### config.mk
export PLATFORM = asap7
export DESIGN_NAME = reg_scoreboard
export DESIGN_NICKNAME = d
export VERILOG_FILES = /design/src/rtl/reg_scoreboard.sv
export SDC_FILE = /design/constraint.sdc
export NUM_CORES = 1
export LEC_CHECK = 0
export ABC_AREA = 0
export BUFFER_PORTS_ARGS = -buffer_cell BUFx2_ASAP7_75t_R
export CORE_MARGIN = 1
export CORE_UTILIZATION = 45
export CORNER = BC
export CTS_CLUSTER_DIAMETER = 20
export CTS_CLUSTER_SIZE = 25
export DETAILED_ROUTE_END_ITERATION = 8
export GPL_TIMING_DRIVEN = 0
export HOLD_SLACK_MARGIN = 15.0
export PLACE_DENSITY = 0.67
export SLEW_MARGIN = 5
export SYNTH_ARGS = -nofsm -noshare
export SYNTH_HDL_FRONTEND = slang
export SYNTH_SLANG_ARGS = --single-unit
### constraint.sdc
# times in ps, capacitances in fF
create_clock -name clk -period 541 [get_ports clk]
set_clock_uncertainty 20 [all_clocks]
set_input_delay 162.3 -clock clk [delete_from_list [all_inputs] [get_ports clk]]
set_output_delay 162.3 -clock clk [all_outputs]
set_load 5 [all_outputs]
### src/rtl/reg_scoreboard.sv
// Per-register pending-write scoreboard: saturating counters set at issue, cleared by two retire ports.
// Hazard/reserve outputs are combinational; counters, busy and err_underflow update on the next edge.
module reg_scoreboard #(
  parameter int CNT_W = 2
) (
  input  logic       clk,
  input  logic       reset_n,
  input  logic [4:0] rs1,
  input  logic [4:0] rs2,
  output logic       rs1_valid,
  output logic       rs2_valid,
  input  logic [4:0] rd,
  input  logic       reserve,
  output logic       reserve_ok,
  input  logic [4:0] wreg0,
  input  logic       wen0,
  input  logic [4:0] wreg1,
  input  logic       wen1,
  input  logic       flush,
  output logic       busy,
  output logic       err_underflow
);

  localparam int SW = CNT_W + 2;
  localparam logic [CNT_W-1:0] CNT_MAX = '1;

  logic [CNT_W-1:0] pend_q [32];
  logic [CNT_W-1:0] pend_d [32];
  logic             busy_q, busy_d;
  logic             err_q, err_d;
  logic [SW-1:0]    rel_rs1, rel_rs2;

  // Releases landing on a source this cycle are forwarded by the regfile write-through,
  // so they count towards clearing the hazard.
  always_comb begin
    rel_rs1 = SW'(wen0 && (wreg0 == rs1)) + SW'(wen1 && (wreg1 == rs1));
    rel_rs2 = SW'(wen0 && (wreg0 == rs2)) + SW'(wen1 && (wreg1 == rs2));
    rs1_valid  = (rs1 == 5'd0) || (rel_rs1 >= SW'(pend_q[rs1]));
    rs2_valid  = (rs2 == 5'd0) || (rel_rs2 >= SW'(pend_q[rs2]));
    reserve_ok = (rd == 5'd0) || (pend_q[rd] != CNT_MAX);
  end

  always_comb begin
    busy_d = 1'b0;
    err_d  = err_q;
    for (int r = 0; r < 32; r++) begin
      logic [SW-1:0] sum;
      logic [SW-1:0] dec;
      pend_d[r] = '0;
      sum = SW'(pend_q[r]) + SW'(reserve && reserve_ok && (rd == 5'(r)));
      dec = SW'(wen0 && (wreg0 == 5'(r))) + SW'(wen1 && (wreg1 == 5'(r)));
      // x0 is hardwired empty and flush discards everything, including releases.
      if (!flush && r != 0) begin
        if (dec > sum) begin
          err_d = 1'b1;
        end else begin
          pend_d[r] = CNT_W'(sum - dec);
        end
      end
      busy_d = busy_d | (pend_d[r] != '0);
    end
  end

  always_ff @(posedge clk or negedge reset_n) begin
    if (!reset_n) begin
      for (int r = 0; r < 32; r++) pend_q[r] <= '0;
      busy_q <= 1'b0;
      err_q  <= 1'b0;
    end else begin
      for (int r = 0; r < 32; r++) pend_q[r] <= pend_d[r];
      busy_q <= busy_d;
      err_q  <= err_d;
    end
  end

  assign busy          = busy_q;
  assign err_underflow = err_q;

endmodule

==> results of run 1 <==
-- metal layers --
| metal | track usage (%) | wire [µm] |
|---|---|---|
| M7 | 0 | 0 |
| M6 | 0 | 6 |
| M5 | 5.91 | 321 |
| M4 | 6.86 | 1120 |
| M3 | 32.8 | 2910 |
| M2 | 34.6 | 1770 |
-- layout by cell type (no fill, tap or decap), drive strengths merged, types with 24 or more instances in the layout --
cell type,n
OA211,95
OR3,91
BUF,147
AND4,60
AND3,93
TIEHI,64
AO21,86
OR2,24
AND2,106
INV,113
OA21,65
DFFASRHQN,64
NOR2,58
NAND2,145
OR4,58
XNOR2,80
-- final cells by class --
type                    instances  area share (%)
clock buffers                  12           0.804
flip-flops and latches         64            13.9
repair buffers                 26            1.19
plain buffers                 109            5.24
well taps                     140            2.35
clock inverters                 4           0.184
multi-input cells            1160            71.9
inverters                     109            2.79
tie cells                      64            1.61
-- Yosys cell counts (4+ instances only) --
| cell | instances | share of area (%) |
|---|---|---|
| OA211x2_ASAP7_75t_R | 95 | 6.8 |
| OA21x2_ASAP7_75t_R | 65 | 4.1 |
| NAND2x1_ASAP7_75t_R | 145 | 7.8 |
| BUFx6f_ASAP7_75t_R | 4 | 0.36 |
| AO211x2_ASAP7_75t_R | 11 | 1.6 |
| AND4x1_ASAP7_75t_R | 60 | 3.8 |
| AOI21x1_ASAP7_75t_R | 16 | 1.1 |
| OR5x1_ASAP7_75t_R | 19 | 1.4 |
| AO32x1_ASAP7_75t_R | 16 | 1.1 |
| AND3x1_ASAP7_75t_R | 93 | 5.0 |
| AND2x2_ASAP7_75t_R | 106 | 5.7 |
| OAI22x1_ASAP7_75t_R | 4 | 0.36 |
| OAI21x1_ASAP7_75t_R | 16 | 1.1 |
| INVx1_ASAP7_75t_R | 107 | 2.9 |
| BUFx2_ASAP7_75t_R | 102 | 4.6 |
| BUFx3_ASAP7_75t_R | 4 | 0.22 |
| AO31x2_ASAP7_75t_R | 4 | 0.57 |
| OA31x2_ASAP7_75t_R | 7 | 0.94 |
| AOI211x1_ASAP7_75t_R | 15 | 1.6 |
| OR2x2_ASAP7_75t_R | 24 | 1.3 |
| XOR2x2_ASAP7_75t_R | 20 | 2.0 |
| AO33x2_ASAP7_75t_R | 8 | 0.72 |
| AO221x1_ASAP7_75t_R | 22 | 2.0 |
| OA33x2_ASAP7_75t_R | 6 | 0.54 |
| AND5x1_ASAP7_75t_R | 10 | 0.72 |
| AO21x1_ASAP7_75t_R | 86 | 4.6 |
| NAND3x1_ASAP7_75t_R | 7 | 0.69 |
| XNOR2x2_ASAP7_75t_R | 79 | 7.8 |
| OR4x1_ASAP7_75t_R | 57 | 3.6 |
| NOR2x1_ASAP7_75t_R | 57 | 3.1 |
| DFFASRHQNx1_ASAP7_75t_R | 64 | 15 |
| OR3x1_ASAP7_75t_R | 91 | 4.9 |
-- worst paths after layout --
check / from / to / slack, ps
setup reg to reg: pend_q[39] / busy / 97
hold / removal: err_underflow / err_underflow / 33
min in group asynchronous: reset_n / pend_q[34] / 114
hold reg to reg: err_underflow / err_underflow / 33
max in group asynchronous: reset_n / pend_q[30] / 304
setup / recovery: rs1[1] / rs1_valid / 2
-- flip-flops by register name, indices dropped and copies added (netlist names) --
name / count
pend_q: 62
busy: 1
err_underflow: 1
-- repair_timing --
item,CTS,global route
resized for setup,41,8
setup buffers,1,2
endpoints found under the setup margin,3,3
cloned,2,1
pin swaps,1,1
-- per-stage QoR --
step	TNS [ps]	util [%]	setup slack, ps	std cells	hold slack, ps
3_3_place_gp	-109	47.7	-34.3	1668	32.1
5_1_grt	0	48.6	0.614	1688	33.4
4_1_cts	0	48.5	1.05	1685	32.4
3_5_place_dp	-111	47.7	-35.6	1668	32.3
6_report	0	48.6	1.73	1688	32.8
2_1_floorplan	0	-	9.97	1508	30.4
-- power breakdown --
part | internal [W] | total (W) | switching [W]
Clock | 0.0000666 | 0.000145 | 0.0000782
Sequential | 0.000101 | 0.000102 | 0.00000140
Combinational | 0.0000847 | 0.000209 | 0.000124
-- critical path: stages --
cell and delay [ps]:
BUFx3_ASAP7_75t_R 18, BUFx6f_ASAP7_75t_R 19, NAND2x1_ASAP7_75t_R 6, OA211x2_ASAP7_75t_R 27
AO21x1_ASAP7_75t_R 17, OA211x2_ASAP7_75t_R 22, AO21x1_ASAP7_75t_R 19, AO21x1_ASAP7_75t_R 18
AO21x1_ASAP7_75t_R 18, AOI21x1_ASAP7_75t_R 9, BUFx3_ASAP7_75t_R 17
-- logic make-up after synthesis --
kind of cell | count (synthesis) | synth area share, %
flops | 64 | 14.9
simple gates | 674 | 38.3
buf+inv | 220 | 8.17
other cells | 1 | 0.0269
compound gates | 386 | 28.7
xor+xnor | 100 | 9.87
==> flow_summary.json, run 1 <==
{
  "core_um2": 358,
  "routed-via-count": 16000,
  "maxSlewViolCount": 0,
  "critical_path_required_ps": 359,
  "chipWidth_um": 21.0,
  "floorplan.initialDensity_pct": 45.4,
  "finalPower_w": 0.000456,
  "antenna-diode-count": 0,
  "critical_path_arrival_ps": 357,
  "worstSkewPairLatency_ps": 52,
  "crit_fanout": 8,
  "drt_iter0_drc": 472,
  "cts.clk_slew.worst_paths_ps": 17,
  "clock-root-buffer": "BUFx4_ASAP7_75t_R",
  "min_path_cells": 2,
  "worst_r2r_path_depth": 13,
  "synth_seq_area_share_pct": 14.9,
  "grt_start_max_net_pins": 65,
  "max_freq_mhz": 1850,
  "globalRoute.totalOverflow": 0,
  "cts_inserted_buffers": 9,
  "yosys.cell_types.count": 45,
  "global_route_wire_length_before_repair_um": 8510,
  "fraction_of_the_cycle_the_final_worst_path_needs_pct": 99.7,
  "endpoint_kind": "output pin",
  "grtUsageTotal_pct": 16.4,
  "synth-main-ff-cell": "DFFASRHQNx1_ASAP7_75t_R",
  "post-route-drc-count": 0,
  "fill_cells": 2032,
  "number_of_buffers_on_the_longest_clock_path": 2,
  "drt.antenna.violating_nets": 0,
  "total_leakage_power_nw": 119,
  "synth_async_sr_flop_share_pct": 100,
  "sequential_cell_area_um2": 24.3,
  "status": "complete, no violations",
  "worst_pin_slew_ps": 291,
  "io_pins": 36,
  "worst-setup-path-type": "in2out",
  "cts-hold-fix-buffers": 0,
  "post_drt_wl_per_cell_um": 3.63,
  "netlist_area_um2": 163,
  "finish.instance_area_um2": 174,
  "multi_input_area_um2": 125,
  "final_layout_size_suffix_gt1_share_pct": 38.1,
  "worst_slew_margin_rel_pct": 9.01,
  "firstDrtPassIters": 4,
  "cp-start-kind": "primary input",
  "dieArea_um2": 441,
  "grt_setup_unrepaired": "false",
  "finish.net_count": 1574,
  "finalWeightedCongestion": 0.717,
  "drt_wl_total_um": 6120,
  "avg_vias_per_cell": 9.47,
  "tritoncts_clock_tree": "done",
  "dp_hpwl_um": 4850,
  "grt_pass1_vias": 13400,
  "timing.max_cap.violations": 0,
  "yosysWarnings": 1,
  "worst_vdd_ir_mv": 1.01,
  "hold_viol": 0,
  "io_buffers": 20,
  "num_rows": 70,
  "dpl-instance-area_um2": 171,
  "pwr_density_cell_nw_per_um2": 2620,
  "h_tree_depth": 3,
  "numClockSinks": 64,
  "synth.ff_latch_count": 64,
  "setup_viol_count_final": 0,
  "syn-mean-instance-area_um2": 0.113,
  "die_h_um": 21.0,
  "areaGrowthSynthToFinish_pct": 7.01,
  "worst_hold_path_type": "reg2reg",
  "post-route-min-period_ps": 539,
  "netlist_instances": 1445
}
(Power assumes the default switching activity.)
==> run 2, diff against run 1 <==
--- a/config.mk
+++ b/config.mk
@@ -16,6 +16,7 @@
 export GPL_TIMING_DRIVEN = 0
 export HOLD_SLACK_MARGIN = 15.0
 export PLACE_DENSITY = 0.67
+export REMOVE_ABC_BUFFERS = 1
 export SLEW_MARGIN = 5
 export SYNTH_ARGS = -nofsm -noshare
 export SYNTH_HDL_FRONTEND = slang
==> run 2 against run 1 <==
  * The flow now finishes with violations (slew limit, setup timing)
  * Hold slack improved by 0.20 ps
  * Die area unchanged
  * Core utilization shrank 0.61 points
  * Power increased by 5.7%
  * Maximum frequency decreased by 4.9%
  * Count of clock-buffer cells in the layout rose by 3
  * Largest cell class unchanged
  * Worst setup slack lost 28 ps
  * Non-clock buffer count decreased by 70
  * Sequential cell count unchanged
==> flow_summary.json, run 2 (same netlist as run 1, synthesis figures left out) <==
{
  "final_layout_size_suffix_gt1_share_pct": 36.1,
  "worst_pin_slew_ps": 322,
  "layout_commonest_cell": "NAND2x1_ASAP7_75t_R",
  "fin_setup_tns_ps": -33.4,
  "most-common-layout-cells": "NAND2x1_ASAP7_75t_R (142), AND2x2_ASAP7_75t_R (103), INVx1_ASAP7_75t_R (98)",
  "hold_viol": 0,
  "total_leakage_power_nw": 117,
  "m4_wirelength_um": 1140,
  "finalWeightedCongestion": 0.691,
  "cell_chain_of_the_critical_path": "BUFx3 > INVx3 > AND5x1 > AO33x2 > OR3x1 > OR4x1 > OR5x1 > OR5x1 > OR5x1",
  "cts-hold-fix-buffers": 0,
  "num_rows": 70,
  "setup_viol_count_final": 2,
  "io_pins": 36,
  "number_of_buffers_on_the_longest_clock_path": 2,
  "endpoint_kind": "flip-flop",
  "dp_hpwl_um": 4120,
  "max_flop_register": "pend_q",
  "maxSlewViolCount": 10,
  "crit_path_frequent_cell": "OR5x1_ASAP7_75t_R",
  "layout_setup_ws_ps": -26.1,
  "post_drt_wl_per_cell_um": 3.71,
  "timing.max_cap.violations": 0,
  "fill_cells": 1883,
  "finish.instance_area_um2": 172,
  "worst_hold_path_type": "reg2reg",
  "post-route-drc-count": 0,
  "h_tree_depth": 3,
  "cp-start-kind": "primary input",
  "max_freq_mhz": 1760,
  "grtUsageTotal_pct": 15.5,
  "worst-setup-path-type": "in2reg",
  "antenna-diode-count": 0,
  "routed-via-count": 16100,
  "post_layout_utilization_of_the_core_pct": 48.0,
  "grt_setup_unrepaired": "true",
  "clock-root-buffer": "BUFx4_ASAP7_75t_R",
  "die_h_um": 21.0,
  "io_buffers": 35,
  "crit_family": "simple AND/OR/NAND/NOR gates",
  "power.net_switching_w": 0.000207,
  "drt.antenna.violating_nets": 0,
  "clock_power_share_pct": 33.6,
  "avg_vias_per_cell": 9.91,
  "cts.clk_slew.worst_paths_ps": 16,
  "pwr_density_cell_nw_per_um2": 2800,
  "grt_pass1_vias": 12700,
  "chipWidth_um": 21.0,
  "status": "finished with violations",
  "crit_fanout": 72,
  "violations_in_the_final_reports": "slew limit, setup timing",
  "worst_hold_slack_ps": 33.0,
  "global_route_wire_length_before_repair_um": 8140,
  "post-route-min-period_ps": 567,
  "power.share.switching_pct": 42.9,
  "worst_vdd_ir_mv": 1.39,
  "tritoncts_clock_tree": "done",
  "cp_slowest_stage_delay_ps": 65,
  "worstSkewPairLatency_ps": 51,
  "cts_inserted_buffers": 9,
  "wire_length_on_m2_um": 1790,
  "share_comb_of_total_power_pct": 44.7,
  "firstDrtPassIters": 4,
  "intPower_w": 0.000275,
  "critical_path_arrival_ps": 590,
  "m3RoutedLength_um": 2840,
  "worst_slew_margin_rel_pct": -0.492,
  "layout.cells.non_filler": 1625,
  "pwr-share-seq_pct": 21.6,
  "areaGrowthSynthToFinish_pct": 5.67,
  "dieArea_um2": 441,
  "finish.net_count": 1511,
  "dpl-instance-area_um2": 164,
  "critical_path_cell_with_the_highest_stage_delay": "INVx3_ASAP7_75t_R",
  "drt_wl_total_um": 6020,
  "post-place-cells": 1572,
  "cp.buffers_inverters": 2,
  "critical_path_required_ps": 564,
  "flip_flop_count_of_the_largest_register_all_copies_and_words_added": 62,
  "core_um2": 358,
  "grt_start_max_net_pins": 73,
  "fraction_of_the_cycle_the_final_worst_path_needs_pct": 105,
  "numClockSinks": 64,
  "floorplan.initialDensity_pct": 45.4,
  "drt_iter0_drc": 615,
  "globalRoute.totalOverflow": 0
}
[run 2: path summary, 6_finish.rpt]
| path | from | end | slack, ps | depth (start not counted) |
|---|---|---|---|---|
| max | flush | busy | -26 | 9 |
| min | err_underflow | err_underflow | 33 | 2 |
| max reg2reg | pend_q[3] | busy | 96 | 11 |
| min reg2reg | err_underflow | err_underflow | 33 | 2 |
| max in group asynchronous | reset_n | pend_q[1] | 306 | 1 |
| min in group asynchronous | reset_n | pend_q[34] | 136 | 1 |
[run 2: layer usage]
metal	share of wire, %	track usage (%)
M6	0.76	0.101
M3	47	31.0
M2	30	35.3
M4	19	6.10
M7	0	0
M5	3.4	2.94
[run 2: cell type report]
class	count	area [µm²]	area share [%]
Tie cell	64	2.80	1.63
Clock inverter	1	0.0729	0.0424
Timing Repair Buffer	65	7.25	4.22
Clock buffer	15	1.88	1.09
Inverter	109	5.26	3.06
Sequential cell	64	24.3	14.1
Timing Repair inverter	3	0.262	0.153
Multi-Input combinational cell	1164	126	73.3
Tap cell	140	4.08	2.38
[run 2: metrics by stage]
step           worst slack (ps)  total power [W]
2_1_floorplan              13.0         0.000235
4_1_cts                   0.339         0.000465
6_report                  -26.1         0.000482
3_3_place_gp               -153         0.000297
3_5_place_dp               -155         0.000297
5_1_grt                   -2.40         0.000489
[run 2: power groups by stage]
stage / Clock (W) / Combinational [W] / Sequential, W
3_5_place_dp: 0 / 0.000190 / 0.000107
5_1_grt: 0.000167 / 0.000218 / 0.000104
6_report: 0.000162 / 0.000216 / 0.000104
3_3_place_gp: 0 / 0.000189 / 0.000107
2_1_floorplan: 0 / 0.000128 / 0.000107
4_1_cts: 0.000162 / 0.000199 / 0.000104
[run 2: tightest hold or removal path, stage by stage, from the launching register on]
cell                     delay, ps
DFFASRHQNx1_ASAP7_75t_R         43
NAND2x1_ASAP7_75t_R              7
OA31x2_ASAP7_75t_R              17
[run 2: what timing repair did]
item                                   CTS  global route
pin swaps                                8            18
resized for setup                       68            19
endpoints found under the hold margin    0             0
setup buffers                           10            13
gates cloned                             6             8
setup endpoints to repair               17             4
==> run 3, diff against run 2 <==
==> constraint.sdc (replaced) <==
# times in ps, capacitances in fF
create_clock -name clk -period 670 [get_ports clk]
set_clock_uncertainty 20 [all_clocks]
set_input_delay 201 -clock clk [delete_from_list [all_inputs] [get_ports clk]]
set_output_delay 201 -clock clk [all_outputs]
set_load 5 [all_outputs]
==> run 3 against run 2 <==
  * Highest routed layer unchanged
  * Cell count shrank 1.9%
  * Hold slack better by 0.081 ps
  * Critical path type is now in2out
  * Sequential share of layout area up 0.43 points
  * Combinational power down 26%
  * Cell area fell by 2.9%
  * The run now ends clean
==> flow_summary.json, run 3 (same netlist as run 1, synthesis figures left out) <==
{
  "worst_hold_path_type": "reg2reg",
  "worst-setup-path-type": "in2out",
  "max_flop_register": "pend_q",
  "grt_setup_unrepaired": "false",
  "setup_viol_count_final": 0,
  "drt_wl_total_um": 5620,
  "critical_path_required_ps": 449,
  "final_layout_size_suffix_gt1_share_pct": 34.2,
  "topRoutingLayerUsed": "M6",
  "crit_fanout": 50,
  "io_buffers": 35,
  "number_of_buffers_on_the_longest_clock_path": 2,
  "setup_slack_reg_to_reg_ps": 176,
  "worst_hold_slack_ps": 33.1,
  "intPower_w": 0.000213,
  "hold_path.startpoint": "err_underflow",
  "routed-via-count": 15500,
  "critical_path.reg2reg.startpoint": "pend_q[16]",
  "m4_wirelength_um": 979,
  "timing.max_cap.violations": 0,
  "numClockSinks": 64,
  "grt_start_max_net_pins": 73,
  "post_drt_wl_per_cell_um": 3.53,
  "pwr-share-seq_pct": 22.5,
  "num_rows": 70,
  "drt.antenna.violating_nets": 0,
  "drt_iter0_drc": 554,
  "maxSlewViolCount": 0,
  "antenna-diode-count": 0,
  "firstDrtPassIters": 4,
  "status": "complete, no violations",
  "max_freq_mhz": 1490,
  "power.share.switching_pct": 43.0,
  "worst_vdd_ir_mv": 1.12,
  "clock_power_share_pct": 35.0,
  "worst_r2r_endpoint": "busy",
  "h_tree_depth": 3,
  "fin_setup_tns_ps": 0,
  "finalWeightedCongestion": 0.691,
  "endpoint_kind": "output pin",
  "grt_pass1_vias": 12600,
  "critical_path_cell_with_the_highest_stage_delay": "BUFx3_ASAP7_75t_R",
  "cts.clk_slew.worst_paths_ps": 16,
  "flip_flop_count_of_the_largest_register_all_copies_and_words_added": 62,
  "layout_commonest_cell": "NAND2x1_ASAP7_75t_R",
  "cp_num_cells": 11,
  "worst_slew_margin_rel_pct": 16.4,
  "worst_r2r_path_depth": 11,
  "core_um2": 358,
  "tritoncts_clock_tree": "done",
  "chipWidth_um": 21.0,
  "post-place-cells": 1572,
  "power.net_switching_w": 0.000161,
  "cell_chain_of_the_critical_path": "BUFx3 > NAND2x1 > OA211x2 > OR3x1 > OA211x2 > OR3x1 > AND2x2 > INVx1 > AO21x1 > AND2x2 > BUFx2",
  "floorplan.initialDensity_pct": 45.4,
  "fraction_of_the_cycle_the_final_worst_path_needs_pct": 99.9,
  "worstSkewPairLatency_ps": 52,
  "post-route-min-period_ps": 669,
  "worstHoldEndpoint": "err_underflow",
  "post-route-drc-count": 0,
  "m3RoutedLength_um": 2670,
  "grtUsageTotal_pct": 15.0,
  "pwr_density_cell_nw_per_um2": 2240,
  "clock-root-buffer": "BUFx4_ASAP7_75t_R",
  "areaGrowthSynthToFinish_pct": 2.57,
  "crit_family": "simple AND/OR/NAND/NOR gates",
  "min_path_cells": 2,
  "dp_hpwl_um": 4120,
  "avg_vias_per_cell": 9.74,
  "finish.net_count": 1480,
  "critical_path_arrival_ps": 448,
  "cp-start-kind": "primary input",
  "cp_slowest_stage_delay_ps": 41,
  "cp.buffers_inverters": 3,
  "total_leakage_power_nw": 112,
  "worst_pin_slew_ps": 267,
  "die_h_um": 21.0,
  "cts_inserted_buffers": 9,
  "dieArea_um2": 441,
  "share_comb_of_total_power_pct": 42.5,
  "global_route_wire_length_before_repair_um": 7920,
  "io_pins": 36,
  "wire_length_on_m2_um": 1790,
  "layout.cells.non_filler": 1594,
  "hold_viol": 0,
  "most-common-layout-cells": "NAND2x1_ASAP7_75t_R (145), AND2x2_ASAP7_75t_R (106), INVx1_ASAP7_75t_R (103)",
  "globalRoute.totalOverflow": 0
}
run 3: worst max path at each step:
stage | startpoint | to
finish | rs2[1] | rs2_valid
global placement | rd[0] | reserve_ok
floorplan | rs2[0] | rs2_valid
detailed placement | rd[0] | reserve_ok
global route | rs1[0] | rs1_valid
CTS | rs1[0] | rs1_valid
run 3: layout make-up:
type                    count  area, µm²
clock buffers              15       1.88
inverters                 109       4.97
clock inverters             1     0.0729
tie cells                  64       2.80
multi-input cells        1161        125
fillers                  1925        191
flip-flops and latches     64       24.3
repair buffers             40       3.56
well taps                 140       4.08
run 3: metrics by stage:
step | setup slack, ps | utilization (%) | power, W | instance area, µm²
4_1_cts | 1.53 | 46.3 | 0.000368 | 166
3_3_place_gp | -74.8 | 45.7 | 0.000240 | 164
2_1_floorplan | 70.2 | - | 0.000190 | 157
5_1_grt | 0.0249 | 46.6 | 0.000381 | 167
6_report | 0.761 | 46.6 | 0.000374 | 167
3_5_place_dp | -74.7 | 45.7 | 0.000240 | 164
run 3: power groups by stage:
stage	sequential (W)	clock [W]	combinational, W
after global routing	0.0000843	0.000135	0.000162
after global placement	0.0000867	0	0.000153
after floorplan	0.0000862	0	0.000103
after CTS	0.0000842	0.000131	0.000153
final	0.0000843	0.000131	0.000159
after detailed placement	0.0000867	0	0.000153
run 3: timing repair:
| item | in CTS | in global routing |
|---|---|---|
| setup buffers | 0 | 3 |
| cloned | 1 | 0 |
| pin swaps | 1 | 1 |
| hold endpoints to repair | 0 | 0 |
| hold buffers | 0 | 0 |
| resized for setup | 15 | 4 |
| endpoints found under the setup margin | 5 | 3 |
run 3: worst reg2reg max path, stage by stage (launching register included):
cell                     delay, ps
DFFASRHQNx1_ASAP7_75t_R         72
AND2x2_ASAP7_75t_R              30
AO211x2_ASAP7_75t_R             17
AO33x2_ASAP7_75t_R              33
NOR2x2_ASAP7_75t_R              15
OAI21x1_ASAP7_75t_R             69
AO33x2_ASAP7_75t_R              66
OR3x1_ASAP7_75t_R               24
OR4x1_ASAP7_75t_R               30
OR5x1_ASAP7_75t_R               33
OR5x1_ASAP7_75t_R               38
OR5x1_ASAP7_75t_R               38
run 3: routing by layer:
metal  up-vias  GRT usage, %
M7           -             0
M6           0             0
M5          18          2.81
M4         165          6.09
M3        1684          29.8
M2        8415          34.4
M1        5242             -
